This design was run with modified .lib files in place of the original ASAP7 PDK's. Gate delays, capacitances and power were changed (see the excerpt below), so these are not the results of the original ASAP7. The PDK's .lef, .gds and wire RC files are unchanged.

`src/rtl/mips_pc_unit_if.sv`:
```
// mips_pc_unit_if: bundles the PC stage's control inputs and status outputs.
//   slave  modport : used by mips_pc_unit (takes control, drives PC/status)
//   master modport : used by the controller/testbench side
// Control : pc_update, stall, is_branch, branch_imm[15:0], jump,
//           jump_index[25:0], jr, jr_target[31:0]
// Status  : pc[31:0], pc_plus4[31:0], pc_valid, flush, addr_err,
//           redirect_cnt[15:0]
interface mips_pc_unit_if;
  logic        pc_update;
  logic        stall;
  logic        is_branch;
  logic [15:0] branch_imm;
  logic        jump;
  logic [25:0] jump_index;
  logic        jr;
  logic [31:0] jr_target;
  logic [31:0] pc;
  logic [31:0] pc_plus4;
  logic        pc_valid;
  logic        flush;
  logic        addr_err;
  logic [15:0] redirect_cnt;

  modport slave (
    input  pc_update, stall, is_branch, branch_imm, jump, jump_index, jr,
           jr_target,
    output pc, pc_plus4, pc_valid, flush, addr_err, redirect_cnt
  );

  modport master (
    output pc_update, stall, is_branch, branch_imm, jump, jump_index, jr,
           jr_target,
    input  pc, pc_plus4, pc_valid, flush, addr_err, redirect_cnt
  );
endinterface

```
`src/rtl/mips_pc_unit.sv`:
```
// mips_pc_unit: architectural PC register with next-PC selection
// (jr > jump > branch > sequential), redirect flush pulse and a sticky
// misaligned-JR halt trap.
// Ports:
//   clk  - rising-edge clock
//   rst  - synchronous active-high reset
//   bus  - mips_pc_unit_if.slave (control in, PC/status out)
// Parameter:
//   RESET_PC - word-aligned PC loaded on reset
// Optional feature macro:
//   MIPS_PC_REDIRECT_CNT_EN - when defined, redirect_cnt counts flushing
//   advances (saturating at 16'hFFFF); otherwise redirect_cnt is tied to 0.
module mips_pc_unit #(
  parameter logic [31:0] RESET_PC = 32'h0000_0000
) (
  input  logic           clk,
  input  logic           rst,
  mips_pc_unit_if.slave  bus
);

  typedef enum logic [1:0] {BOOT, RUN, HALT} state_t;

  state_t      state;
  logic [31:0] pc_q;
  logic        pc_valid_q;
  logic        flush_q;
  logic        addr_err_q;
  logic [31:0] pc_plus4;
  logic [31:0] br_target;
  logic [31:0] j_target;
  logic        adv;
  logic        jr_misaligned;
  logic        redirect;

  assign pc_plus4      = pc_q + 32'd4;
  assign br_target     = pc_plus4 + {{14{bus.branch_imm[15]}}, bus.branch_imm, 2'b00};
  assign j_target      = {pc_plus4[31:28], bus.jump_index, 2'b00};
  assign adv           = (state == RUN) && bus.pc_update && !bus.stall;
  assign jr_misaligned = bus.jr && (bus.jr_target[1:0] != 2'b00);
  // Any taken non-sequential source flushes, even when the target equals pc+4.
  assign redirect      = adv && !jr_misaligned && (bus.jr || bus.jump || bus.is_branch);

  always_ff @(posedge clk) begin
    if (rst) begin
      state      <= BOOT;
      pc_q       <= RESET_PC;
      pc_valid_q <= 1'b0;
      flush_q    <= 1'b0;
      addr_err_q <= 1'b0;
    end else begin
      flush_q <= redirect;
      case (state)
        BOOT: begin
          state      <= RUN;
          pc_valid_q <= 1'b1;
        end
        RUN: begin
          if (adv) begin
            if (jr_misaligned) begin
              // Trap: PC holds so software can inspect the faulting instruction.
              state      <= HALT;
              pc_valid_q <= 1'b0;
              addr_err_q <= 1'b1;
            end else if (bus.jr) begin
              pc_q <= bus.jr_target;
            end else if (bus.jump) begin
              pc_q <= j_target;
            end else if (bus.is_branch) begin
              pc_q <= br_target;
            end else begin
              pc_q <= pc_plus4;
            end
          end
        end
        default: begin
          // HALT: only reset leaves.
          state      <= HALT;
          pc_valid_q <= 1'b0;
          addr_err_q <= 1'b1;
        end
      endcase
    end
  end

`ifdef MIPS_PC_REDIRECT_CNT_EN
  logic [15:0] cnt_q;

  always_ff @(posedge clk) begin
    if (rst)
      cnt_q <= 16'h0000;
    else if (redirect && (cnt_q != 16'hFFFF))
      cnt_q <= cnt_q + 16'd1;
  end

  assign bus.redirect_cnt = cnt_q;
`else
  assign bus.redirect_cnt = 16'h0000;
`endif

  assign bus.pc       = pc_q;
  assign bus.pc_plus4 = pc_plus4;
  assign bus.pc_valid = pc_valid_q;
  assign bus.flush    = flush_q;
  assign bus.addr_err = addr_err_q;

endmodule

```
`src/flat_wrapper.sv`:
```
// flat-port wrapper written by rule: the top's interface ports become plain ports
module mips_pc_unit_flat 
#(
  parameter logic [31:0] RESET_PC = 32'h0000_0000
)
  (clk, rst, bus_pc_update, bus_stall, bus_is_branch, bus_branch_imm, bus_jump, bus_jump_index, bus_jr, bus_jr_target, bus_pc, bus_pc_plus4, bus_pc_valid, bus_flush, bus_addr_err, bus_redirect_cnt);
  mips_pc_unit_if bus_i ();
  input  logic clk;
  input  logic rst;
  input wire logic [$bits(bus_i.pc_update)-1:0] bus_pc_update;
  input wire logic [$bits(bus_i.stall)-1:0] bus_stall;
  input wire logic [$bits(bus_i.is_branch)-1:0] bus_is_branch;
  input wire logic [$bits(bus_i.branch_imm)-1:0] bus_branch_imm;
  input wire logic [$bits(bus_i.jump)-1:0] bus_jump;
  input wire logic [$bits(bus_i.jump_index)-1:0] bus_jump_index;
  input wire logic [$bits(bus_i.jr)-1:0] bus_jr;
  input wire logic [$bits(bus_i.jr_target)-1:0] bus_jr_target;
  output wire logic [$bits(bus_i.pc)-1:0] bus_pc;
  output wire logic [$bits(bus_i.pc_plus4)-1:0] bus_pc_plus4;
  output wire logic [$bits(bus_i.pc_valid)-1:0] bus_pc_valid;
  output wire logic [$bits(bus_i.flush)-1:0] bus_flush;
  output wire logic [$bits(bus_i.addr_err)-1:0] bus_addr_err;
  output wire logic [$bits(bus_i.redirect_cnt)-1:0] bus_redirect_cnt;
  assign bus_i.pc_update = bus_pc_update;
  assign bus_i.stall = bus_stall;
  assign bus_i.is_branch = bus_is_branch;
  assign bus_i.branch_imm = bus_branch_imm;
  assign bus_i.jump = bus_jump;
  assign bus_i.jump_index = bus_jump_index;
  assign bus_i.jr = bus_jr;
  assign bus_i.jr_target = bus_jr_target;
  assign bus_pc = bus_i.pc;
  assign bus_pc_plus4 = bus_i.pc_plus4;
  assign bus_pc_valid = bus_i.pc_valid;
  assign bus_flush = bus_i.flush;
  assign bus_addr_err = bus_i.addr_err;
  assign bus_redirect_cnt = bus_i.redirect_cnt;
  mips_pc_unit #(.RESET_PC(RESET_PC)) u_core (.clk(clk), .rst(rst), .bus(bus_i));
endmodule
```
`config.mk`:
```
export PLATFORM = asap7
export DESIGN_NAME = mips_pc_unit_flat
export DESIGN_NICKNAME = d
export VERILOG_FILES = /design/src/rtl/mips_pc_unit_if.sv /design/src/rtl/mips_pc_unit.sv /design/src/flat_wrapper.sv
export SDC_FILE = /design/constraint.sdc
export NUM_CORES = 1
export LEC_CHECK = 0
export ABC_CLOCK_PERIOD_IN_PS = 860
export BUFFER_PORTS_ARGS = -buffer_cell BUFx2_ASAP7_75t_R
export CAP_MARGIN = 20
export CORE_UTILIZATION = 50
export CORNER = WC
export CTS_CLUSTER_DIAMETER = 20
export CTS_CLUSTER_SIZE = 28
export DETAILED_ROUTE_END_ITERATION = 6
export GPL_TIMING_DRIVEN = 0
export HOLD_SLACK_MARGIN = 5.0
export PLACE_DENSITY = 0.87
export SLEW_MARGIN = 15
export SYNTH_ARGS = -nofsm -noshare
export SYNTH_HDL_FRONTEND = slang
export SYNTH_SLANG_ARGS = --single-unit
export WC_NLDM_LIB_FILES = /design/modified/asap7sc7p5t_AO_RVT_SS_nldm_211120.lib /design/modified/asap7sc7p5t_INVBUF_RVT_SS_nldm_220122.lib /design/modified/asap7sc7p5t_OA_RVT_SS_nldm_211120.lib /design/modified/asap7sc7p5t_SIMPLE_RVT_SS_nldm_211120.lib /design/modified/asap7sc7p5t_SEQ_RVT_SS_nldm_220123.lib
```
`constraint.sdc`:
```
# times in ps, capacitances in fF
create_clock -name clk -period 860 [get_ports clk]
set_input_delay 172 -clock clk [delete_from_list [all_inputs] [get_ports clk]]
set_output_delay 172 -clock clk [all_outputs]
set_load 3 [all_outputs]
```
`asap7_excerpts/config.mk`:
```
# From asap7/config.mk (excerpt)
# The design's config.mk overrides what is set with ?=.
export DONT_USE_CELLS          = *x1p*_ASAP7* *xp*_ASAP7*
export DONT_USE_CELLS          += SDF* ICG*
export PLACE_DENSITY ?= 0.60
export MIN_ROUTING_LAYER       ?= M2
export MIN_CLK_ROUTING_LAYER   ?= M4
export MAX_ROUTING_LAYER       ?= M7
```
`asap7_excerpts/tech.lef`:
```
# From asap7/lef/asap7_tech_1x_201209.lef (excerpt)
LAYER M2
  TYPE ROUTING ;
  DIRECTION HORIZONTAL ;
  WIDTH 0.018 ;
  PITCH 0.045 0.036 ;
END M2
LAYER M3
  TYPE ROUTING ;
  DIRECTION VERTICAL ;
  PITCH 0.036 ;
  WIDTH 0.018 ;
END M3
LAYER M4
  TYPE ROUTING ;
  DIRECTION HORIZONTAL ;
  PITCH 0.048 ;
  WIDTH 0.024 ;
END M4
LAYER M5
  TYPE ROUTING ;
  DIRECTION VERTICAL ;
  PITCH 0.048 ;
  WIDTH 0.024 ;
END M5
LAYER M6
  TYPE ROUTING ;
  DIRECTION HORIZONTAL ;
  PITCH 0.064 ;
  WIDTH 0.032 ;
END M6
LAYER M7
  TYPE ROUTING ;
  DIRECTION VERTICAL ;
  PITCH 0.064 ;
  WIDTH 0.032 ;
  TYPE ROUTING ;
  DIRECTION VERTICAL ;
END M7
# From asap7/lef/asap7sc7p5t_28_R_1x_220121a.lef (excerpt)
SITE asap7sc7p5t
  CLASS CORE ;
  SIZE 0.054 BY 0.270 ;
END asap7sc7p5t
```
`asap7_excerpts/setRC.tcl`:
```
# From asap7/setRC.tcl (excerpt)
# kohm/um and fF/um, for estimates until the routed wires are extracted.
set_layer_rc -layer M2 -resistance 4.62311E-02 -capacitance 1.84542E-01
set_layer_rc -layer M3 -resistance 3.63251E-02 -capacitance 1.53955E-01
set_layer_rc -layer M4 -resistance 2.03083E-02 -capacitance 1.89434E-01
set_layer_rc -layer M5 -resistance 1.93005E-02 -capacitance 1.71593E-01
set_layer_rc -layer M6 -resistance 1.18619E-02 -capacitance 1.76146E-01
set_layer_rc -layer M7 -resistance 1.25311E-02 -capacitance 1.47030E-01
set_wire_rc -signal -resistance 3.23151E-02 -capacitance 1.73323E-01
set_wire_rc -clock -resistance 5.13971E-02 -capacitance 1.44549E-01
```
`asap7_excerpts/modified/cells.lib`:
```
/* modified .lib: these are not the original PDK's values */
/* Excerpt of the modified library that the flow read. Cells: for some kinds of gate, the type with
   the most instances after synthesis of run 1. Some cells of the worst setup path after synthesis
   of run 1 are included. Delay tables are given for some arcs of that path, cut to the rows and
   columns near its slews and loads. Where several tables fit an arc's edges, the slowest sets its
   delay; tables that set no delay on this path are left out. The other tables are samples, cut to
   their first index points. All files have the units and conditions of the first. Other cells,
   attributes and tables are omitted. */
/* /design/modified/asap7sc7p5t_AO_RVT_SS_nldm_211120.lib (modified) */
library (asap7sc7p5t_AO_RVT_SS_nldm_211120) {
  delay_model : table_lookup;
  capacitive_load_unit (1,ff);
  leakage_power_unit : "1pW";
  time_unit : "1ps";
  voltage_unit : "1V";
  nom_voltage : 0.63;
  lu_table_template (delay_template_7x7_x1) {
    variable_1 : input_net_transition;
    variable_2 : total_output_net_capacitance;
  }
  power_lut_template (power_template_7x7_x1) {
    variable_1 : input_transition_time;
    variable_2 : total_output_net_capacitance;
  }
  cell (AO21x1_ASAP7_75t_R) {
    area : 0.08748;
    leakage_power () {
      value : 1244.54;
    }
    pin (Y) {
      direction : output;
      function : "(A1 * A2) + (B)";
      timing () {
        related_pin : "A2";
        timing_sense : positive_unate;
        timing_type : combinational;
        cell_fall (delay_template_7x7_x1) {
          index_1 ("20, 40, 80");
          index_2 ("0.72, 1.44");
          values ( \
            "39.5687, 45.1043", \
            "46.5272, 51.9895", \
            "56.0197, 61.9226" \
          );
        }
      }
      internal_power () {
        related_pin : "B";
        when : "(!A1 * !A2)";
        rise_power (power_template_7x7_x1) {
          index_1 ("5, 10");
          index_2 ("0.72, 1.44, 2.88");
          values ( \
            "0.0668796, 0.0690736, 0.0707503", \
            "0.0649423, 0.0672212, 0.0690563" \
          );
        }
      }
    }
    pin (A1) {
      direction : input;
      capacitance : 0.334429;
      rise_capacitance : 0.334429;
      fall_capacitance : 0.329589;
    }
    pin (A2) {
      direction : input;
      capacitance : 0.343364;
      rise_capacitance : 0.343209;
      fall_capacitance : 0.343364;
    }
    pin (B) {
      direction : input;
      capacitance : 0.343942;
      rise_capacitance : 0.341472;
      fall_capacitance : 0.343942;
    }
  }
}
/* /design/modified/asap7sc7p5t_INVBUF_RVT_SS_nldm_220122.lib (modified) */
library (asap7sc7p5t_INVBUF_RVT_SS_nldm_211120) {
  lu_table_template (delay_template_7x7_x1) {
    variable_1 : input_net_transition;
    variable_2 : total_output_net_capacitance;
  }
  cell (BUFx2_ASAP7_75t_R) {
    area : 0.0729;
    leakage_power () {
      value : 1395.57;
    }
    pin (Y) {
      direction : output;
      function : "A";
    }
    pin (A) {
      direction : input;
      capacitance : 0.5065;
      rise_capacitance : 0.5065;
      fall_capacitance : 0.506375;
    }
  }
  cell (BUFx3_ASAP7_75t_R) {
    area : 0.08748;
    pin (Y) {
      direction : output;
      function : "A";
      timing () {
        related_pin : "A";
        timing_sense : positive_unate;
        timing_type : combinational;
        cell_fall (delay_template_7x7_x1) {
          index_1 ("20, 40, 80, 160");
          index_2 ("2.88, 5.76");
          values ( \
            "34.4806, 40.3043", \
            "41.6154, 47.4611", \
            "52.8602, 58.9618", \
            "67.4886, 74.1758" \
          );
        }
      }
    }
    pin (A) {
      direction : input;
      capacitance : 0.587707;
      rise_capacitance : 0.587656;
      fall_capacitance : 0.587707;
    }
  }
  cell (INVx1_ASAP7_75t_R) {
    area : 0.04374;
    leakage_power () {
      value : 459.653;
    }
    pin (Y) {
      direction : output;
      function : "!A";
      timing () {
        related_pin : "A";
        timing_sense : negative_unate;
        timing_type : combinational;
        cell_rise (delay_template_7x7_x1) {
          index_1 ("20, 40");
          index_2 ("0.72, 1.44");
          values ( \
            "17.3394, 22.8328", \
            "22.9912, 30.5819" \
          );
        }
      }
    }
    pin (A) {
      direction : input;
      capacitance : 0.37041;
      rise_capacitance : 0.37041;
      fall_capacitance : 0.369992;
    }
  }
}
/* /design/modified/asap7sc7p5t_OA_RVT_SS_nldm_211120.lib (modified) */
library (asap7sc7p5t_OA_RVT_SS_nldm_211120) {
  lu_table_template (delay_template_7x7_x1) {
    variable_1 : input_net_transition;
    variable_2 : total_output_net_capacitance;
  }
  cell (OA211x2_ASAP7_75t_R) {
    area : 0.11664;
    leakage_power () {
      value : 1391.73;
    }
    pin (Y) {
      direction : output;
      function : "(A1 * B * C) + (A2 * B * C)";
      timing () {
        related_pin : "A1";
        timing_sense : positive_unate;
        timing_type : combinational;
        cell_rise (delay_template_7x7_x1) {
          index_1 ("5, 10");
          index_2 ("1.44, 2.88");
          values ( \
            "37.0772, 43.4712", \
            "38.437, 44.8153" \
          );
        }
      }
    }
    pin (A1) {
      direction : input;
      capacitance : 0.36654;
      rise_capacitance : 0.364544;
      fall_capacitance : 0.36654;
    }
    pin (A2) {
      direction : input;
      capacitance : 0.389936;
      rise_capacitance : 0.389936;
      fall_capacitance : 0.389572;
    }
    pin (B) {
      direction : input;
      capacitance : 0.295603;
      rise_capacitance : 0.295603;
      fall_capacitance : 0.291547;
    }
    pin (C) {
      direction : input;
      capacitance : 0.303876;
      rise_capacitance : 0.303876;
      fall_capacitance : 0.298298;
    }
  }
}
/* /design/modified/asap7sc7p5t_SIMPLE_RVT_SS_nldm_211120.lib (modified) */
library (asap7sc7p5t_SIMPLE_RVT_SS_nldm_211120) {
  lu_table_template (delay_template_7x7_x1) {
    variable_1 : input_net_transition;
    variable_2 : total_output_net_capacitance;
  }
  power_lut_template (power_template_7x7_x1) {
    variable_1 : input_transition_time;
    variable_2 : total_output_net_capacitance;
  }
  cell (AND2x2_ASAP7_75t_R) {
    area : 0.08748;
    leakage_power () {
      value : 1919.69;
    }
    pin (Y) {
      direction : output;
      function : "(A * B)";
      timing () {
        related_pin : "A";
        timing_sense : positive_unate;
        timing_type : combinational;
        cell_rise (delay_template_7x7_x1) {
          index_1 ("5, 10, 20");
          index_2 ("1.44, 2.88, 5.76");
          values ( \
            "36.2644, 43.5359, 56.343", \
            "38.0919, 45.3597, 58.1759", \
            "41.4491, 48.6943, 61.5064" \
          );
        }
      }
    }
    pin (A) {
      direction : input;
      capacitance : 0.362472;
      rise_capacitance : 0.362472;
      fall_capacitance : 0.354095;
    }
    pin (B) {
      direction : input;
      capacitance : 0.397214;
      rise_capacitance : 0.396809;
      fall_capacitance : 0.397214;
    }
  }
  cell (FAx1_ASAP7_75t_R) {
    area : 0.20412;
    pin (CON) {
      direction : output;
      function : "(!A * !B) + (!A * !CI) + (!B * !CI)";
      timing () {
        related_pin : "A";
        timing_sense : negative_unate;
        timing_type : combinational;
        when : "(!B * CI)";
        cell_fall (delay_template_7x7_x1) {
          index_1 ("20, 40, 80");
          index_2 ("0.72, 1.44, 2.88, 5.76");
          values ( \
            "25.8651, 32.463, 45.5446, 71.463", \
            "31.3555, 38.0473, 51.1039, 76.9987", \
            "39.634, 47.5431, 61.8986, 88.0432" \
          );
        }
      }
    }
    pin (SN) {
      direction : output;
      function : "(A * B * !CI) + (A * !B * CI) + (!A * B * CI) + (!A * !B * !CI)";
    }
    pin (A) {
      direction : input;
      capacitance : 1.32832;
      rise_capacitance : 1.32832;
      fall_capacitance : 1.32571;
    }
    pin (B) {
      direction : input;
      capacitance : 1.45342;
      rise_capacitance : 1.45261;
      fall_capacitance : 1.45342;
    }
    pin (CI) {
      direction : input;
      capacitance : 1.10292;
      rise_capacitance : 1.09929;
      fall_capacitance : 1.10292;
    }
  }
  cell (MAJx2_ASAP7_75t_R) {
    area : 0.13122;
    leakage_power () {
      value : 1506.76;
    }
    pin (Y) {
      direction : output;
      function : "(A * B) + (A * C) + (B * C)";
    }
    pin (A) {
      direction : input;
      capacitance : 0.439145;
      rise_capacitance : 0.438919;
      fall_capacitance : 0.439145;
    }
    pin (B) {
      direction : input;
      capacitance : 0.826522;
      rise_capacitance : 0.819886;
      fall_capacitance : 0.826522;
    }
    pin (C) {
      direction : input;
      capacitance : 0.697271;
      rise_capacitance : 0.697271;
      fall_capacitance : 0.695922;
    }
  }
  cell (NAND2x1_ASAP7_75t_R) {
    area : 0.08748;
    leakage_power () {
      value : 1234.08;
    }
    pin (Y) {
      direction : output;
      function : "(!A) + (!B)";
    }
    pin (A) {
      direction : input;
      capacitance : 0.684425;
      rise_capacitance : 0.684425;
      fall_capacitance : 0.660391;
    }
    pin (B) {
      direction : input;
      capacitance : 0.684089;
      rise_capacitance : 0.68402;
      fall_capacitance : 0.684089;
    }
  }
  cell (NAND3x1_ASAP7_75t_R) {
    area : 0.16038;
    pin (Y) {
      direction : output;
      function : "(!A) + (!B) + (!C)";
      timing () {
        related_pin : "B";
        timing_sense : negative_unate;
        timing_type : combinational;
        cell_fall (delay_template_7x7_x1) {
          index_1 ("10, 20, 40");
          index_2 ("0.72, 1.44, 2.88");
          values ( \
            "23.0981, 28.5464, 39.3158", \
            "27.6682, 33.3753, 44.2105", \
            "33.8798, 40.7894, 53.0295" \
          );
        }
      }
    }
    pin (A) {
      direction : input;
      capacitance : 0.891922;
      rise_capacitance : 0.891108;
      fall_capacitance : 0.891922;
    }
    pin (B) {
      direction : input;
      capacitance : 0.866621;
      rise_capacitance : 0.866621;
      fall_capacitance : 0.834172;
    }
    pin (C) {
      direction : input;
      capacitance : 0.828267;
      rise_capacitance : 0.828267;
      fall_capacitance : 0.789462;
    }
  }
  cell (NOR2x1_ASAP7_75t_R) {
    area : 0.08748;
    leakage_power () {
      value : 1379.58;
    }
    pin (Y) {
      direction : output;
      function : "(!A * !B)";
      timing () {
        related_pin : "A";
        timing_sense : negative_unate;
        timing_type : combinational;
        cell_rise (delay_template_7x7_x1) {
          index_1 ("5, 10");
          index_2 ("0.72, 1.44, 2.88");
          values ( \
            "17.2914, 23.0576, 34.4639", \
            "19.3152, 25.1241, 36.5774" \
          );
        }
      }
    }
    pin (A) {
      direction : input;
      capacitance : 0.723958;
      rise_capacitance : 0.703081;
      fall_capacitance : 0.723958;
    }
    pin (B) {
      direction : input;
      capacitance : 0.735854;
      rise_capacitance : 0.735854;
      fall_capacitance : 0.734527;
    }
  }
  cell (OR3x1_ASAP7_75t_R) {
    area : 0.08748;
    leakage_power () {
      value : 1442.09;
    }
    pin (Y) {
      direction : output;
      function : "(A) + (B) + (C)";
      timing () {
        related_pin : "A";
        timing_sense : positive_unate;
        timing_type : combinational;
        cell_rise (delay_template_7x7_x1) {
          index_1 ("5, 10");
          index_2 ("0.72, 1.44, 2.88");
          values ( \
            "19.8283, 24.8515, 34.4771", \
            "21.6259, 26.6738, 36.3447" \
          );
        }
      }
    }
    pin (A) {
      direction : input;
      capacitance : 0.433851;
      rise_capacitance : 0.433851;
      fall_capacitance : 0.433267;
    }
    pin (B) {
      direction : input;
      capacitance : 0.403613;
      rise_capacitance : 0.398404;
      fall_capacitance : 0.403613;
    }
    pin (C) {
      direction : input;
      capacitance : 0.404025;
      rise_capacitance : 0.396967;
      fall_capacitance : 0.404025;
    }
  }
  cell (TIELOx1_ASAP7_75t_R) {
    area : 0.04374;
    leakage_power () {
      value : 1.73394;
    }
    pin (L) {
      direction : output;
      function : "0";
    }
  }
  cell (XNOR2x2_ASAP7_75t_R) {
    area : 0.16038;
    leakage_power () {
      value : 3607.96;
    }
    pin (Y) {
      direction : output;
      function : "(A * B) + (!A * !B)";
      internal_power () {
        related_pin : "B";
        when : "!A";
        rise_power (power_template_7x7_x1) {
          index_1 ("5, 10");
          index_2 ("1.44, 2.88, 5.76");
          values ( \
            "0.345383, 0.350311, 0.355081", \
            "0.342223, 0.347047, 0.351835" \
          );
        }
      }
    }
    pin (A) {
      direction : input;
      capacitance : 0.712731;
      rise_capacitance : 0.712088;
      fall_capacitance : 0.712731;
    }
    pin (B) {
      direction : input;
      capacitance : 0.678445;
      rise_capacitance : 0.678445;
      fall_capacitance : 0.611182;
    }
  }
  cell (XOR2x2_ASAP7_75t_R) {
    area : 0.16038;
    pin (Y) {
      direction : output;
      function : "(A * !B) + (!A * B)";
      timing () {
        related_pin : "A";
        timing_sense : positive_unate;
        timing_type : combinational;
        when : "!B";
        cell_fall (delay_template_7x7_x1) {
          index_1 ("20, 40, 80");
          index_2 ("2.88, 5.76");
          values ( \
            "53.9829, 63.7964", \
            "60.9504, 70.7614", \
            "73.6151, 83.2871" \
          );
        }
      }
    }
    pin (A) {
      direction : input;
      capacitance : 0.669331;
      rise_capacitance : 0.618971;
      fall_capacitance : 0.669331;
    }
    pin (B) {
      direction : input;
      capacitance : 0.711913;
      rise_capacitance : 0.711913;
      fall_capacitance : 0.70559;
    }
  }
}
/* /design/modified/asap7sc7p5t_SEQ_RVT_SS_nldm_220123.lib (modified) */
library (asap7sc7p5t_SEQ_RVT_SS_nldm_220123) {
  lu_table_template (delay_template_7x7) {
    variable_1 : input_net_transition;
    variable_2 : total_output_net_capacitance;
  }
  power_lut_template (passive_power_template_7x1) {
    variable_1 : input_transition_time;
  }
  cell (DFFHQNx1_ASAP7_75t_R) {
    area : 0.2916;
    leakage_power () {
      value : 3431.58;
    }
    pin (QN) {
      direction : output;
      function : "IQN";
      timing () {
        related_pin : "CLK";
        timing_sense : non_unate;
        timing_type : rising_edge;
        cell_fall (delay_template_7x7) {
          index_1 ("5, 10");
          index_2 ("2.88, 5.76");
          values ( \
            "95.7492, 115.931", \
            "97.6802, 117.868" \
          );
        }
      }
    }
    pin (CLK) {
      direction : input;
      capacitance : 0.312647;
      rise_capacitance : 0.312597;
      fall_capacitance : 0.312647;
      internal_power () {
        when : "(!D * !QN)";
        fall_power (passive_power_template_7x1) {
          index_1 ("5, 10");
          values ( \
            "0.28432, 0.282995" \
          );
        }
      }
    }
    pin (D) {
      direction : input;
      capacitance : 0.367308;
      rise_capacitance : 0.367308;
      fall_capacitance : 0.36306;
    }
    ff (IQN,IQNN) {
      clocked_on : "CLK";
      next_state : "!D";
    }
  }
}
```
(results with the modified .lib)
# == Word-level counts from Yosys, hierarchy flattened ==
# Index checks and enable logic that the tools add are counted.
# word_totals
register_bits,37
out_inout_bits,83
inputBits,81
wordCells,38
# classes
reduce_logical,14
bitwise,2
add_sub_neg,2
n_eq_ne,3
n_mux,12
# ops
operator,count
32-bit 2-to-1 mux,3
32-bit by 3-bit adder with 32-bit output (second input constant),1
32-bit adder,1
3-bit AND reduction,2
1-bit logical AND,5
1-bit 2-to-1 mux,4
2-bit 2-to-1 mux,2
2-bit by 1-bit inequality test with 1-bit output (second input constant),2
1-bit one-hot mux with 2 select lines,2
2-bit one-hot mux with 2 select lines,1
2-bit by 1-bit == test with 1-bit output (second input constant),1
1-bit zero test,2
2-bit zero test,1
1-bit logical OR,2
1-bit inverter,2
2-bit AND reduction,1
2-bit nonzero test,1

# == Longest topological paths before layout ==
# Gate-level depths: netlist of run 1.
# logic_depth
word_depth,5
ltp_mapped,18
mapped_depth_nobuf,16

# == Least setup slack after synthesis of run 1 ==
# Ideal clock, no wire load.
# synth_timing
path_kind,register to register
from,reg u_core.pc_q[2] (netlist: u_core.bus.pc[2])
to,reg u_core.pc_q[29] (netlist: u_core.bus.pc[29])
arrival_ps,928.6
stages_incl_launch_ff,19
path_slack_ps,-97.5
required_time_ps,831.1
setup_time_ps,28.9
path_buffers,2
period_less_slack_ps,957.5
cell_sequence,DFFHQNx1 BUFx3 XOR2x2 INVx1 FAx1 FAx1 AO221x1 AO22x1 AO211x2 NAND3x1 AO21x1 AO21x2 AO22x2 AO32x1 XNOR2x1 NAND2x1 XNOR2x1 AO221x1 BUFx3
# synth_between
elab_chain_len,5
# synth_lines
element,line_no,source
from (decl),mips_pc_unit.sv:24,logic [31:0] pc_q;
from (signal assigned),mips_pc_unit.sv:65,pc_q <= bus.jr_target;
from (signal assigned),mips_pc_unit.sv:67,pc_q <= j_target;
from (signal assigned),mips_pc_unit.sv:69,pc_q <= br_target;
32-bit by 3-bit adder with 32-bit output,mips_pc_unit.sv:35,assign pc_plus4 = pc_q + 32'd4;
named net bus_pc_plus4[3],flat_wrapper.sv:19,output wire logic [$bits(bus_i.pc_plus4)-1:0] bus_pc_plus4;
32-bit adder,mips_pc_unit.sv:36,"assign br_target = pc_plus4 + {{14{bus.branch_imm[15]}}, bus.branch_imm, 2'b00};"
32-bit 2-to-1 mux,mips_pc_unit.sv:68,end else if (bus.is_branch) begin
32-bit 2-to-1 mux,mips_pc_unit.sv:66,end else if (bus.jump) begin
32-bit 2-to-1 mux,mips_pc_unit.sv:64,end else if (bus.jr) begin
# The timed path passes the listed nets, and every way through them passes these cells.
# A chain may end at the register's enable or synchronous reset.

# == Final worst setup path of run 1 ==
# layout_timing
from,reg u_core.pc_q[2] (netlist: u_core.bus.pc[2])
to,reg u_core.pc_q[19] (netlist: u_core.bus.pc[19])
# layout_between
elab_chain_len,5
# layout_lines
element,line_no
32-bit by 3-bit adder with 32-bit output *,mips_pc_unit.sv:35
32-bit adder,mips_pc_unit.sv:36
32-bit 2-to-1 mux *,mips_pc_unit.sv:68
32-bit 2-to-1 mux *,mips_pc_unit.sv:66
32-bit 2-to-1 mux *,mips_pc_unit.sv:64
# Mark *: on every way between the ends. The rest lies on a longest branch, timed or not.

# == The excerpt's cells in the synthesized netlist of run 1 ==
# synth_cell_usage
cell_type,count,area_um2
INVx1,71,3.106
AO21x1,68,5.949
BUFx2,67,4.884
XNOR2x2,49,7.859
AND2x2,49,4.287
DFFHQNx1,36,10.498
OA211x2,31,3.616
NAND2x1,30,2.624
OR3x1,29,2.537
NOR2x1,24,2.100
XOR2x2,12,1.925
BUFx3,8,0.700
MAJx2,5,0.656
NAND3x1,3,0.481
FAx1,2,0.408
TIELOx1,1,0.044
other types (29),218,25.982
all cells,703,77.653

# == Worst setup path after synthesis of run 1, arc by arc ==
# Ideal clock, no wire load.
# synth_path_start
path_kind,register to register
launch_clk_at_ps,0.0
# synth_arcs
cell_type,pins,edge_in_out,in_slew_ps,fanout,load_fF,arc_delay_ps,out_arrival_ps
DFFHQNx1,CLK to QN,rise to fall,0.0,2,3.59,98.8,98.8
BUFx3,A to Y,fall to fall,65.2,10,5.44,54.0,152.8
XOR2x2,A to Y,fall to fall,27.9,3,3.72,59.6,212.4
INVx1,A to Y,fall to rise,32.7,1,1.33,26.7,239.1
FAx1,A to CON,rise to fall,32.0,3,1.73,38.5,277.6
FAx1,CI to CON,fall to rise,56.9,3,1.36,52.8,330.4
AO221x1,A2 to Y,rise to rise,78.7,1,0.26,62.8,393.1
AO22x1,B2 to Y,rise to rise,20.1,2,0.91,43.5,436.6
AO211x2,A2 to Y,rise to rise,27.2,2,1.23,51.9,488.5
NAND3x1,B to Y,rise to fall,24.2,1,0.34,25.9,514.4
AO21x1,A2 to Y,fall to fall,28.3,3,1.37,47.4,561.8
AO21x2,A1 to Y,fall to fall,26.1,5,3.05,59.1,620.9
AO22x2,B2 to Y,fall to fall,31.3,4,1.99,57.9,678.8
AO32x1,A2 to Y,fall to fall,25.5,1,1.11,60.4,739.2
XNOR2x1,B to Y,fall to fall,27.2,1,0.68,36.2,775.4
NAND2x1,B to Y,fall to rise,21.6,1,1.10,35.6,811.0
XNOR2x1,B to Y,rise to rise,53.1,1,0.26,40.3,851.3
AO221x1,A2 to Y,rise to rise,26.8,1,0.59,50.8,902.2
BUFx3,A to Y,rise to rise,23.9,1,0.37,26.4,928.6
# synth_path_end
arrival_ps,928.6
required_time_ps,831.1
path_slack_ps,-97.5

(results with the modified .lib)
==> results of run 1 <==
cell families after synthesis:
kind of cell / count (synthesis) / synth area share (%)
xor gates and xnor gates: 71 / 14.9
adders and majority gates: 7 / 1.37
and+or+nand+nor: 223 / 26.9
AOI/OAI and AO/OA: 213 / 31.6
other: 1 / 0.0563
DFF: 36 / 13.5
buffers and inverters: 152 / 11.8
synth_stat cells (8+ instances only):
cell / count
AO22x1: 12
OA211x2: 31
NOR2x1: 24
OR3x1: 29
AND3x1: 22
AND4x1: 13
BUFx2: 67
INVx1: 71
OR2x2: 20
OAI21x1: 23
BUFx3: 8
AO221x1: 9
OR4x1: 16
OR5x1: 8
AOI211x1: 9
XOR2x2: 12
AO21x1: 68
XNOR2x1: 10
NAND2x1: 30
AOI21x1: 13
DFFHQNx1: 36
XNOR2x2: 49
OA21x2: 22
AND2x2: 49
through the flow:
| step | total power, mW | util, % | hold WS (ps) | cell area (µm²) |
|---|---|---|---|---|
| after floorplan | 0.0661 | - | 76.9 | 78.6 |
| after global placement | 0.0787 | 60.8 | 79.2 | 91.8 |
| after detailed placement | 0.0791 | 60.8 | 81.5 | 91.8 |
| after CTS | 0.101 | 63.8 | 82.0 | 96.2 |
| after global routing | 0.106 | 64.6 | 87.2 | 97.5 |
| final | 0.103 | 64.6 | 80.5 | 97.5 |
per-layer routing:
| layer | share of wire [%] | vias up | wire length [µm] |
|---|---|---|---|
| M1 | - | 2811 | - |
| M7 | 0 | - | 0 |
| M2 | 32 | 3901 | 698 |
| M3 | 49 | 593 | 1080 |
| M6 | 0 | 0 | 0 |
| M4 | 14 | 119 | 300 |
| M5 | 5.2 | 0 | 115 |
timing repair:
action	4_1_cts	5_1_grt
pin swaps	49	50
gates resized for setup	26	15
gates cloned	1	2
hold buffers	0	0
endpoints found under the setup margin	25	25
setup buffers	38	11
state kept, by name (all words and copies together), names as in the netlist:
name / flops
u_core.state: 2
u_core.bus.addr_err: 1
u_core.bus.pc: 32
u_core.bus.flush: 1
power by group:
part	switching, mW	total, mW	internal, mW
combinational	0.0262	0.0544	0.0271
clock	0.0129	0.0213	0.00835
sequential	0.00117	0.0269	0.0257
total	0.0403	0.103	0.0611
how the worst max path moves through the flow:
stage               depth (start not counted)                 to
finish                                     19  u_core.bus.pc[19]
global route                               18  u_core.bus.pc[17]
CTS                                        18  u_core.bus.pc[17]
detailed placement                         17  u_core.bus.pc[29]
global placement                           17  u_core.bus.pc[29]
floorplan                                  18  u_core.bus.pc[29]
area by class of cell:
cell class | count | area, µm² | share of cell area [%]
buffer | 68 | 5.55 | 5.70
clock buffer | 5 | 0.510 | 0.523
clock inverter | 3 | 0.306 | 0.314
inverter | 76 | 3.48 | 3.57
multi-input combinational | 514 | 58.7 | 60.2
sequential | 36 | 10.5 | 10.8
tap | 90 | 2.62 | 2.69
tie | 16 | 0.700 | 0.718
timing repair buffer | 196 | 15.0 | 15.4
timing repair inverter | 1 | 0.0437 | 0.0449
==> summary.md, run 1 <==
| Metric | Value |
|---|---|
| Hold Path Stages | `1` |
| Final slew viol count | `0` |
| Non-filler cells in the finished layout | `1,005` |
| Routed len/inst | `2.19 µm` |
| Clock latency on the worst-skew pair | `85 ps` |
| Critical-path top delay cell | `OR5x1` |
| Area Growth Syn to Fin | `25.5%` |
| Ys async rst share | `0%` |
| Critical setup path kind | `reg -> reg` |
| Hold Path Sink | `u_core.bus.addr_err` |
| Grt M3 use | `26.3%` |
| Status | `finished, violations left` |
| Finish-stage setup viols | `18` |
| Via count | `7,424` |
| Core Region | `151 µm²` |
| Total Routing Usage GR | `12.5%` |
| Sequential-to-total area share from yosys stat | `13.5%` |
| First-pass GRT wire length | `3.36 mm` |
| Leakage | `1190 nW` |
| Fraction of layout cells with a size suffix above 1 | `53.3%` |
| CP dominant cell by count | `BUFx3` |
| Largest net degree at the start of global routing | `14` |
| # clock sinks | `36` |
| Library cells used by synthesis | `45` |
| GR Util M4 | `3.60%` |
| CTS max path bufs | `2` |
| Core Rows | `45` |
| Reg2reg end | `u_core.bus.pc[19]` |
| Clock root cell | `BUFx4` |
| CTS tree | `done` |
| Place WS | `-156 ps` |
| GRT busiest layer | `M3` |
| CTS buffer count | `5` |
| Initial core utilization | `51.5%` |
| Hold path start | `u_core.bus.addr_err` |
| Crit path capture type | `flip-flop` |
| VDD IR max | `0.000393 V` |
| Fin crit period | `934 ps` |
| Synth top area share | `13.5%` |
| Via-per-instance ratio | `7.39` |
| Clock Pin Slew Worst Setup and Hold Paths | `35 ps` |
| Synth Register Bits | `36` |
| Unrepaired setup endpoints after global routing | `yes` |
| Final wirelength | `2.20 mm` |
| Gate Count Post-Synth | `703` |
| M2 GRT Util | `26.0%` |
| WP buf/inv | `6` |
| Max incr delay on CP | `98 ps` |
| Die height | `14.5 µm` |
| Final Skew | `5.87 ps` |
| Worst R2R Start | `u_core.bus.pc[2]` |
| DRC errors left | `0` |
| Syn. warnings | `1` |
| Relative slew margins | `50.2%` |
| Boundary Pins | `164` |
| Fin worst setup slack | `-73.7 ps` |
| R2R depth | `19` |
| Pwr Density | `1050 mW/mm²` |
| 1st-iter DRT viols | `124` |
| # diodes | `0` |
| Vias in the first global route | `6,849` |
| Setup crit start kind | `flip-flop` |
| Syn avg cell area | `0.110 µm²` |
| Crit share post-route | `109%` |
| R2r setup slk | `-74 ps` |
| Remaining Overflow, GRT | `0` |
| Cells along the critical path | `BUFx6f > OR5x1 > BUFx3 > OR4x1 > BUFx3 > XNOR2x1 > AND2x2 > AO21x1 > AO22x1 > AO21x2 > BUFx3 > BUFx2 > BUFx6f > NOR2x1 > OA21x2 > XNOR2x2 > AO21x1 > OA211x2 > OA21x2` |
| Dpl hpwl | `1.72 mm` |
| Antenna-violating nets left | `0` |
| Die ar. | `209 µm²` |
| Worst path top cell family by delay | `compound AO/OA/AOI/OAI gates` |
| Top cell type by total area after synthesis | `DFFHQNx1` |
| Die width | `14.5 µm` |
| Mapped Area | `77.7 µm²` |
| Worst Path Required | `943 ps` |
| Worst-Margin Slew | `159 ps` |
| Primary FF master, synth | `DFFHQNx1` |
| Final nets | `997` |
| Commonest non-fill, non-tap cells in the layout | `BUFx2 (229), INVx1 (70), AO21x1 (68)` |
| Critical Path AT | `1017 ps` |
| Max-capacitance violation count | `0` |
| GP Congestion | `0.581` |
| Top cells by area, synth | `DFFHQNx1 (14%), XNOR2x2 (10%), AO21x1 (7.7%)` |
| Router iterations before antenna repair | `4` |
| Input/output buffers | `145` |
| Final hold violations | `0` |
| Fillers | `780` |
| Htree depth | `2` |
| Worst Setup SP | `u_core.bus.pc[2]` |
| Setup TNS Final | `-858 ps` |
| HP Class | `reg -> reg` |
| Commonest non-fill, non-tap cell in the layout | `BUFx2` |
| Cells after DPL | `953` |
| Violated checks | `setup timing` |
| Fmax | `1.07 GHz` |
| Crit path max fanout | `6` |
Note: power is estimated with default switching activity, not from simulation.
==> run 2: changes to the inputs <==
- CORE_ASPECT_RATIO: default -> 0.8
(results with the modified .lib)
==> summary.md, run 2 (synthesis results as in run 1) <==
| Metric | Value |
|---|---|
| Final wirelength | `2.30 mm (+4.9%)` |
| Wire length on M3 | `1.01 mm (-6.8%)` |
| Largest register FFs | `32 (unchanged)` |
| Total power | `102 µW (-0.32%)` |
| Largest net degree at the start of global routing | `11 (-3)` |
| Crit path max fanout | `6 (unchanged)` |
| Worst Setup SP | `u_core.bus.pc[2]` |
| CTS tree | `done` |
| Place WS | `-161 ps (-4.79 ps)` |
| Via count | `7,543 (+1.6%)` |
| Fraction of layout cells with a size suffix above 1 | `53.4% (+0.10 points)` |
| Final Skew | `4.33 ps (-1.54 ps)` |
| Input/output buffers | `145 (unchanged)` |
| Worst R2R Start | `u_core.bus.pc[2]` |
| Die width | `15.9 µm (+10%)` |
| CTS buffer count | `5 (unchanged)` |
| M2 Routed Length | `763 µm (+9.3%)` |
| Leakage | `1180 nW (-0.83%)` |
| R2R depth | `19 (unchanged)` |
| Initial core utilization | `51.8% (+0.35 points)` |
| Unrepaired setup endpoints after global routing | `yes` |
| HP Class | `reg -> reg` |
| # diodes | `0 (unchanged)` |
| Hold path start | `u_core.bus.addr_err` |
| Final slew viol count | `0 (unchanged)` |
| Crit share post-route | `109% (+0.70 points)` |
| CTS max path bufs | `2 (unchanged)` |
| Critical setup path kind | `reg -> reg` |
| R2r setup slk | `-80 ps (-6 ps)` |
| Total Routing Usage GR | `12.8% (+0.29 points)` |
| Hold Path Sink | `u_core.bus.addr_err` |
| Die height | `13.1 µm (-9.1%)` |
| Worst-Margin Slew | `199 ps (+39.6 ps)` |
| Critical Path AT | `1021 ps (+4 ps)` |
| Violated checks | `setup timing` |
| Die ar. | `209 µm² (+0.15%)` |
| Fin crit period | `940 ps (+6.02 ps)` |
| DRC errors left | `0 (unchanged)` |
| Commonest non-fill, non-tap cell in the layout | `BUFx2` |
| Routed len/inst | `2.31 µm (+5.7%)` |
| First-pass GRT wire length | `3.40 mm (+0.98%)` |
| Dpl hpwl | `1.79 mm (+3.9%)` |
| Final nets | `1,000 (+0.30%)` |
| Vias in the first global route | `6,593 (-3.7%)` |
| VDD IR max | `0.000469 V (+20%)` |
| Max-capacitance violation count | `0 (unchanged)` |
| Clock Pin Slew Worst Setup and Hold Paths | `29 ps (-6 ps)` |
| Area Growth Syn to Fin | `25.1%` |
| Via-per-instance ratio | `7.57 (+2.4%)` |
| Remaining Overflow, GRT | `0 (unchanged)` |
| Boundary Pins | `164 (unchanged)` |
| Relative slew margins | `37.8% (-12 points)` |
| Antenna-violating nets left | `0 (unchanged)` |
| Setup crit start kind | `flip-flop` |
| Crit path capture type | `flip-flop` |
| Core Region | `150 µm² (-0.68%)` |
| GP Congestion | `0.630 (+8.4%)` |
| Finish-stage setup viols | `22 (+4)` |
| M4 routed WL | `457 µm (+52%)` |
| Commonest non-fill, non-tap cells in the layout | `BUFx2 (237), INVx1 (70), AO21x1 (68)` |
| Router iterations before antenna repair | `5 (+1)` |
| Fin worst setup slack | `-79.7 ps (-6.02 ps)` |
| Clock latency on the worst-skew pair | `81 ps (-4 ps)` |
| Min Hold Slack | `81.0 ps (+0.530 ps)` |
| 1st-iter DRT viols | `165 (+33%)` |
| Htree depth | `2 (unchanged)` |
| Hold Path Stages | `1 (unchanged)` |
| Clock root cell | `BUFx4` |
| Fmax | `1.06 GHz (-0.64%)` |
| Final hold violations | `0 (unchanged)` |
| Worst Path Required | `941 ps (-2 ps)` |
| # clock sinks | `36 (unchanged)` |
| Pwr Density | `1050 mW/mm² (about the same)` |
| Core Rows | `40 (-11%)` |
| Status | `finished, violations left` |
| Reg2reg end | `u_core.bus.pc[17]` |
run 2: timing repair:
action / in CTS / in global routing
setup buffers: 33 / 22
pin swaps: 64 / 39
gates cloned: 0 / 0
hold buffers: 0 / 0
endpoints found under the setup margin: 26 / 26
resized for setup: 21 / 11
run 2: layout make-up:
class	count	area (µm²)
repair buffers	200	15.4
fillers	811	52.7
flip-flops and latches	36	10.5
tie cells	16	0.700
plain buffers	68	5.35
multi-input cells	514	58.7
well taps	80	2.33
clock buffers	7	0.685
inverters	76	3.48
run 2: worst max path at each step:
stage | cells past startpoint | slack, ps | endpoint
after global routing | 19 | -94 | u_core.bus.pc[17]
after global placement | 17 | -156 | u_core.bus.pc[29]
after CTS | 19 | -84 | u_core.bus.pc[17]
final | 19 | -80 | u_core.bus.pc[17]
after detailed placement | 17 | -161 | u_core.bus.pc[29]
after floorplan | 18 | -85 | u_core.bus.pc[29]
run 2: power by group:
part	leakage (nW)	switching, mW	total [mW]	internal (mW)
Combinational	1070	0.0268	0.0553	0.0274
Sequential	101	0.00113	0.0270	0.0257
Clock	8.20	0.0106	0.0201	0.00946
Total	1180	0.0385	0.102	0.0626
run 2: per-layer routing:
layer | vias up | part of all wire [%] | track usage, %
M3 | 771 | 44 | 23.3
M1 | 2816 | - | -
M5 | 4 | 3.0 | 2.45
M2 | 3860 | 33 | 30.7
M7 | - | 0 | 0
M4 | 92 | 20 | 6.06
M6 | 0 | 0.13 | 0
run 2: per-stage QoR:
stage | instances | util (%) | area, µm² | TNS (ps)
final | 997 | 64.8 | 97.2 | -1004
after global routing | 997 | 64.8 | 97.2 | -1388
after CTS | 976 | 63.4 | 95.1 | -808
after detailed placement | 943 | 61.0 | 91.5 | -1208
after global placement | 943 | 61.0 | 91.5 | -1153
after floorplan | 718 | - | 78.6 | -608
run 2: critical path: stages (launching register included):
cell,delay (ps)
DFFHQNx1,94
BUFx6f,40
XOR2x2,57
INVx2,15
FAx1,54
FAx1,50
BUFx3,42
OR2x2,35
AO22x2,49
AO211x2,50
NAND3x1,32
AO21x1,52
AO21x2,57
BUFx3,35
XNOR2x2,56
NAND2x1,29
XNOR2x2,68
OA211x2,47
AO21x1,40
AND2x2,37
==> run 3: changes to the inputs <==
- ABC_AREA: default -> 1
- CAP_MARGIN: 20 -> default
- PLACE_DENSITY: 0.87 -> 0.86
(results with the modified .lib)
==> summary.md, run 3 <==
| Metric | Value |
|---|---|
| Cells along the critical path | `NOR2x2 > NAND2x2 > BUFx2 > NOR3x2 > NAND2x2 > BUFx3 > OAI21x1 > OAI21x1 > INVx1 > BUFx2` |
| Fin worst setup slack | `17.7 ps (+97.5 ps)` |
| Via-per-instance ratio | `7.28 (-3.8%)` |
| Core Rows | `44 (+10%)` |
| Fraction of layout cells with a size suffix above 1 | `35.7% (-18 points)` |
| Antenna-violating nets left | `0 (unchanged)` |
| R2r setup slk | `28 ps (+108 ps)` |
| CP endpoint | `bus_pc_plus4[24]` |
| Largest register FFs | `32 (unchanged)` |
| Syn avg cell area | `0.105 µm² (-4.8%)` |
| Status | `completed` |
| Hold Buf Count CTS | `0 (unchanged)` |
| Crit path max fanout | `7 (+1)` |
| Worst Path Required | `688 ps (-253 ps)` |
| Final hold violations | `0 (unchanged)` |
| Critical-path top delay cell | `DFFHQNx1` |
| Final Skew | `5.34 ps (+1.01 ps)` |
| Via count | `8,093 (+7.3%)` |
| 1st-iter DRT viols | `154 (-6.7%)` |
| Worst Setup SP | `u_core.bus.pc[3]` |
| Area Growth Syn to Fin | `17.3%` |
| Max-capacitance violation count | `0 (unchanged)` |
| Final nets | `1,106 (+11%)` |
| Synth Register Bits | `36 (unchanged)` |
| Max incr delay on CP | `122 ps (+28 ps)` |
| Place WS | `12.2 ps (+173 ps)` |
| # clock sinks | `36 (unchanged)` |
| Library cells used by synthesis | `37 (-18%)` |
| Vias in the first global route | `7,557 (+15%)` |
| Clock Pin Slew Worst Setup and Hold Paths | `33 ps (+4 ps)` |
| Router iterations before antenna repair | `4 (-1)` |
| Pwr Density | `952 mW/mm² (-9.6%)` |
| Critical Path AT | `670 ps (-350 ps)` |
| Commonest non-fill, non-tap cells in the layout | `BUFx2 (199), INVx1 (144), NOR2x1 (112), OAI21x1 (112), AOI21x1 (73)` |
| Top cells by area, synth | `OAI21x1 (15%), DFFHQNx1 (12%), NOR2x1 (11%)` |
| Setup TNS Final | `0 ps (+1004 ps)` |
| Total power | `100 µW (-2.3%)` |
| Primary FF master, synth | `DFFHQNx1` |
| R2R depth | `16 (-3)` |
| Final slew viol count | `0 (unchanged)` |
| Clock latency on the worst-skew pair | `83 ps (+2 ps)` |
| Htree depth | `2 (unchanged)` |
| First-pass GRT wire length | `3.77 mm (+11%)` |
| Post-synth top cells | `INVx1 (144), NOR2x1 (113), OAI21x1 (112), AOI21x1 (73), NAND2x1 (57)` |
| Commonest non-fill, non-tap cell in the layout | `BUFx2` |
| Clock root cell | `BUFx4` |
| Die ar. | `237 µm² (+13%)` |
| Crit path capture type | `output pin` |
| CTS buffer count | `5 (unchanged)` |
| Sequential-to-total area share from yosys stat | `11.7% (-1.8 points)` |
| Die width | `17.0 µm (+6.5%)` |
| Count leader, synth | `INVx1` |
| Remaining Overflow, GRT | `0 (unchanged)` |
| Finish-stage setup viols | `0 (-100%)` |
| Crit share post-route | `97.9% (-11 points)` |
| Final wirelength | `2.47 mm (+7.3%)` |
| # diodes | `0 (unchanged)` |
| Input/output buffers | `145 (unchanged)` |
| Synth top area share | `14.6% (+1.1 points)` |
| Syn. warnings | `1 (unchanged)` |
| Boundary Pins | `164 (unchanged)` |
| Fmax | `1.19 GHz (+12%)` |
| Fin crit period | `842 ps (-97.5 ps)` |
| Setup crit start kind | `flip-flop` |
| Worst-Margin Slew | `181 ps (-18.2 ps)` |
| Die height | `14.0 µm (+6.3%)` |
| Ys async rst share | `0% (unchanged)` |
| Dpl hpwl | `2.09 mm (+17%)` |
| HP Class | `reg -> reg` |
| VDD IR max | `0.000498 V (+6.2%)` |
| Top cell type by total area after synthesis | `OAI21x1` |
| GP Congestion | `0.629 (-0.14%)` |
| Total Routing Usage GR | `12.6% (-0.17 points)` |
| Core Region | `177 µm² (+18%)` |
| Initial core utilization | `50.6% (-1.2 points)` |
| Unrepaired setup endpoints after global routing | `yes` |
| Critical setup path kind | `reg -> out` |
| Reg2reg end | `u_core.bus.pc[28]` |
| Relative slew margins | `43.5% (+5.7 points)` |
| Worst R2R Start | `u_core.bus.pc[3]` |
| Gate Count Post-Synth | `852 (+21%)` |
| Largest net degree at the start of global routing | `13 (+2)` |
| Routed len/inst | `2.22 µm (-3.8%)` |
| CTS max path bufs | `2 (unchanged)` |
| CTS tree | `done` |
| Mapped Area | `89.6 µm² (+15%)` |
| Leakage | `1090 nW (-7.6%)` |
| DRC errors left | `0 (unchanged)` |
-- run 3: cell types whose count changed after synthesis, sizes merged, moves of 17 or more --
cell,previous run,this run
AND2,49,15
AOI21,13,73
BUF,76,51
INV,76,152
NAND2,32,63
NOR2,24,137
NOR3,4,21
OA21,22,47
OA211,31,3
OAI21,23,112
OR3,29,4
XNOR2,59,6
XOR2,12,33
-- run 3: per-stage QoR --
| stage | util [%] | hold WS, ps | std cells | cell area, µm² |
|---|---|---|---|---|
| 2_1_floorplan | - | 103 | 867 | 90.2 |
| 3_3_place_gp | 58.4 | 107 | 1100 | 103 |
| 3_5_place_dp | 58.4 | 109 | 1100 | 103 |
| 4_1_cts | 58.9 | 110 | 1109 | 104 |
| 5_1_grt | 59.3 | 113 | 1112 | 105 |
| 6_report | 59.3 | 111 | 1112 | 105 |
-- run 3: where the power goes --
| group | leakage (nW) | total [mW] | switching (mW) | internal, mW |
|---|---|---|---|---|
| clock | 10.0 | 0.0232 | 0.0127 | 0.0105 |
| sequential | 102 | 0.0269 | 0.00117 | 0.0256 |
| combinational | 979 | 0.0499 | 0.0298 | 0.0190 |
-- run 3: cells by family (layout without fill, tap and decap cells) --
group           after synthesis  after routing  synth area share (%)
simple gates                259            259                  29.6
fa+ha+maj                     3              3                 0.602
compound gates              311            311                  39.2
other cells                   1             16                0.0488
xor+xnor                     39             39                  7.08
buf+inv                     203            360                  11.7
flops                        36             36                  11.7
-- run 3: worst min path at each step --
| stage | startpoint | end | cells after the start |
|---|---|---|---|
| 2_1_floorplan | u_core.state[1] | u_core.state[1] | 2 |
| 3_3_place_gp | u_core.state[1] | u_core.state[1] | 2 |
| 3_5_place_dp | u_core.state[1] | u_core.state[1] | 2 |
| 4_1_cts | u_core.state[1] | u_core.state[1] | 2 |
| 5_1_grt | u_core.state[1] | u_core.state[1] | 2 |
| 6_report | u_core.state[1] | u_core.state[1] | 2 |
-- run 3: routing by layer --
metal	wire length, µm	global-route usage [%]	up-vias
M1	-	-	3051
M2	849	29.8	4214
M3	1100	23.8	700
M4	402	3.93	128
M5	118	3.67	0
M6	0	0	0
M7	0	0	-
-- run 3: cell type report --
class	instances	area [µm²]
sequential	36	10.5
fill	988	72.0
clock buffer	7	0.744
tie	16	0.700
clock inverter	1	0.102
buffer	51	3.72
multi-input combinational	612	69.1
inverter	152	6.78
timing repair buffer	149	10.9
tap	88	2.57
-- run 3: repair_timing --
action | 4_1_cts | 5_1_grt
pin swaps | 1 | 2
endpoints found under the setup margin | 3 | 16
resized for setup | 0 | 6
setup buffers | 1 | 3
endpoints found under the hold margin | 0 | 0
-- run 3: worst max-delay path: cells and delay by family (launching register included) --
kind	cells	cell delay, ps
simple gates	4	235
compound gates	2	47
flops	1	122
buf+inv	4	180
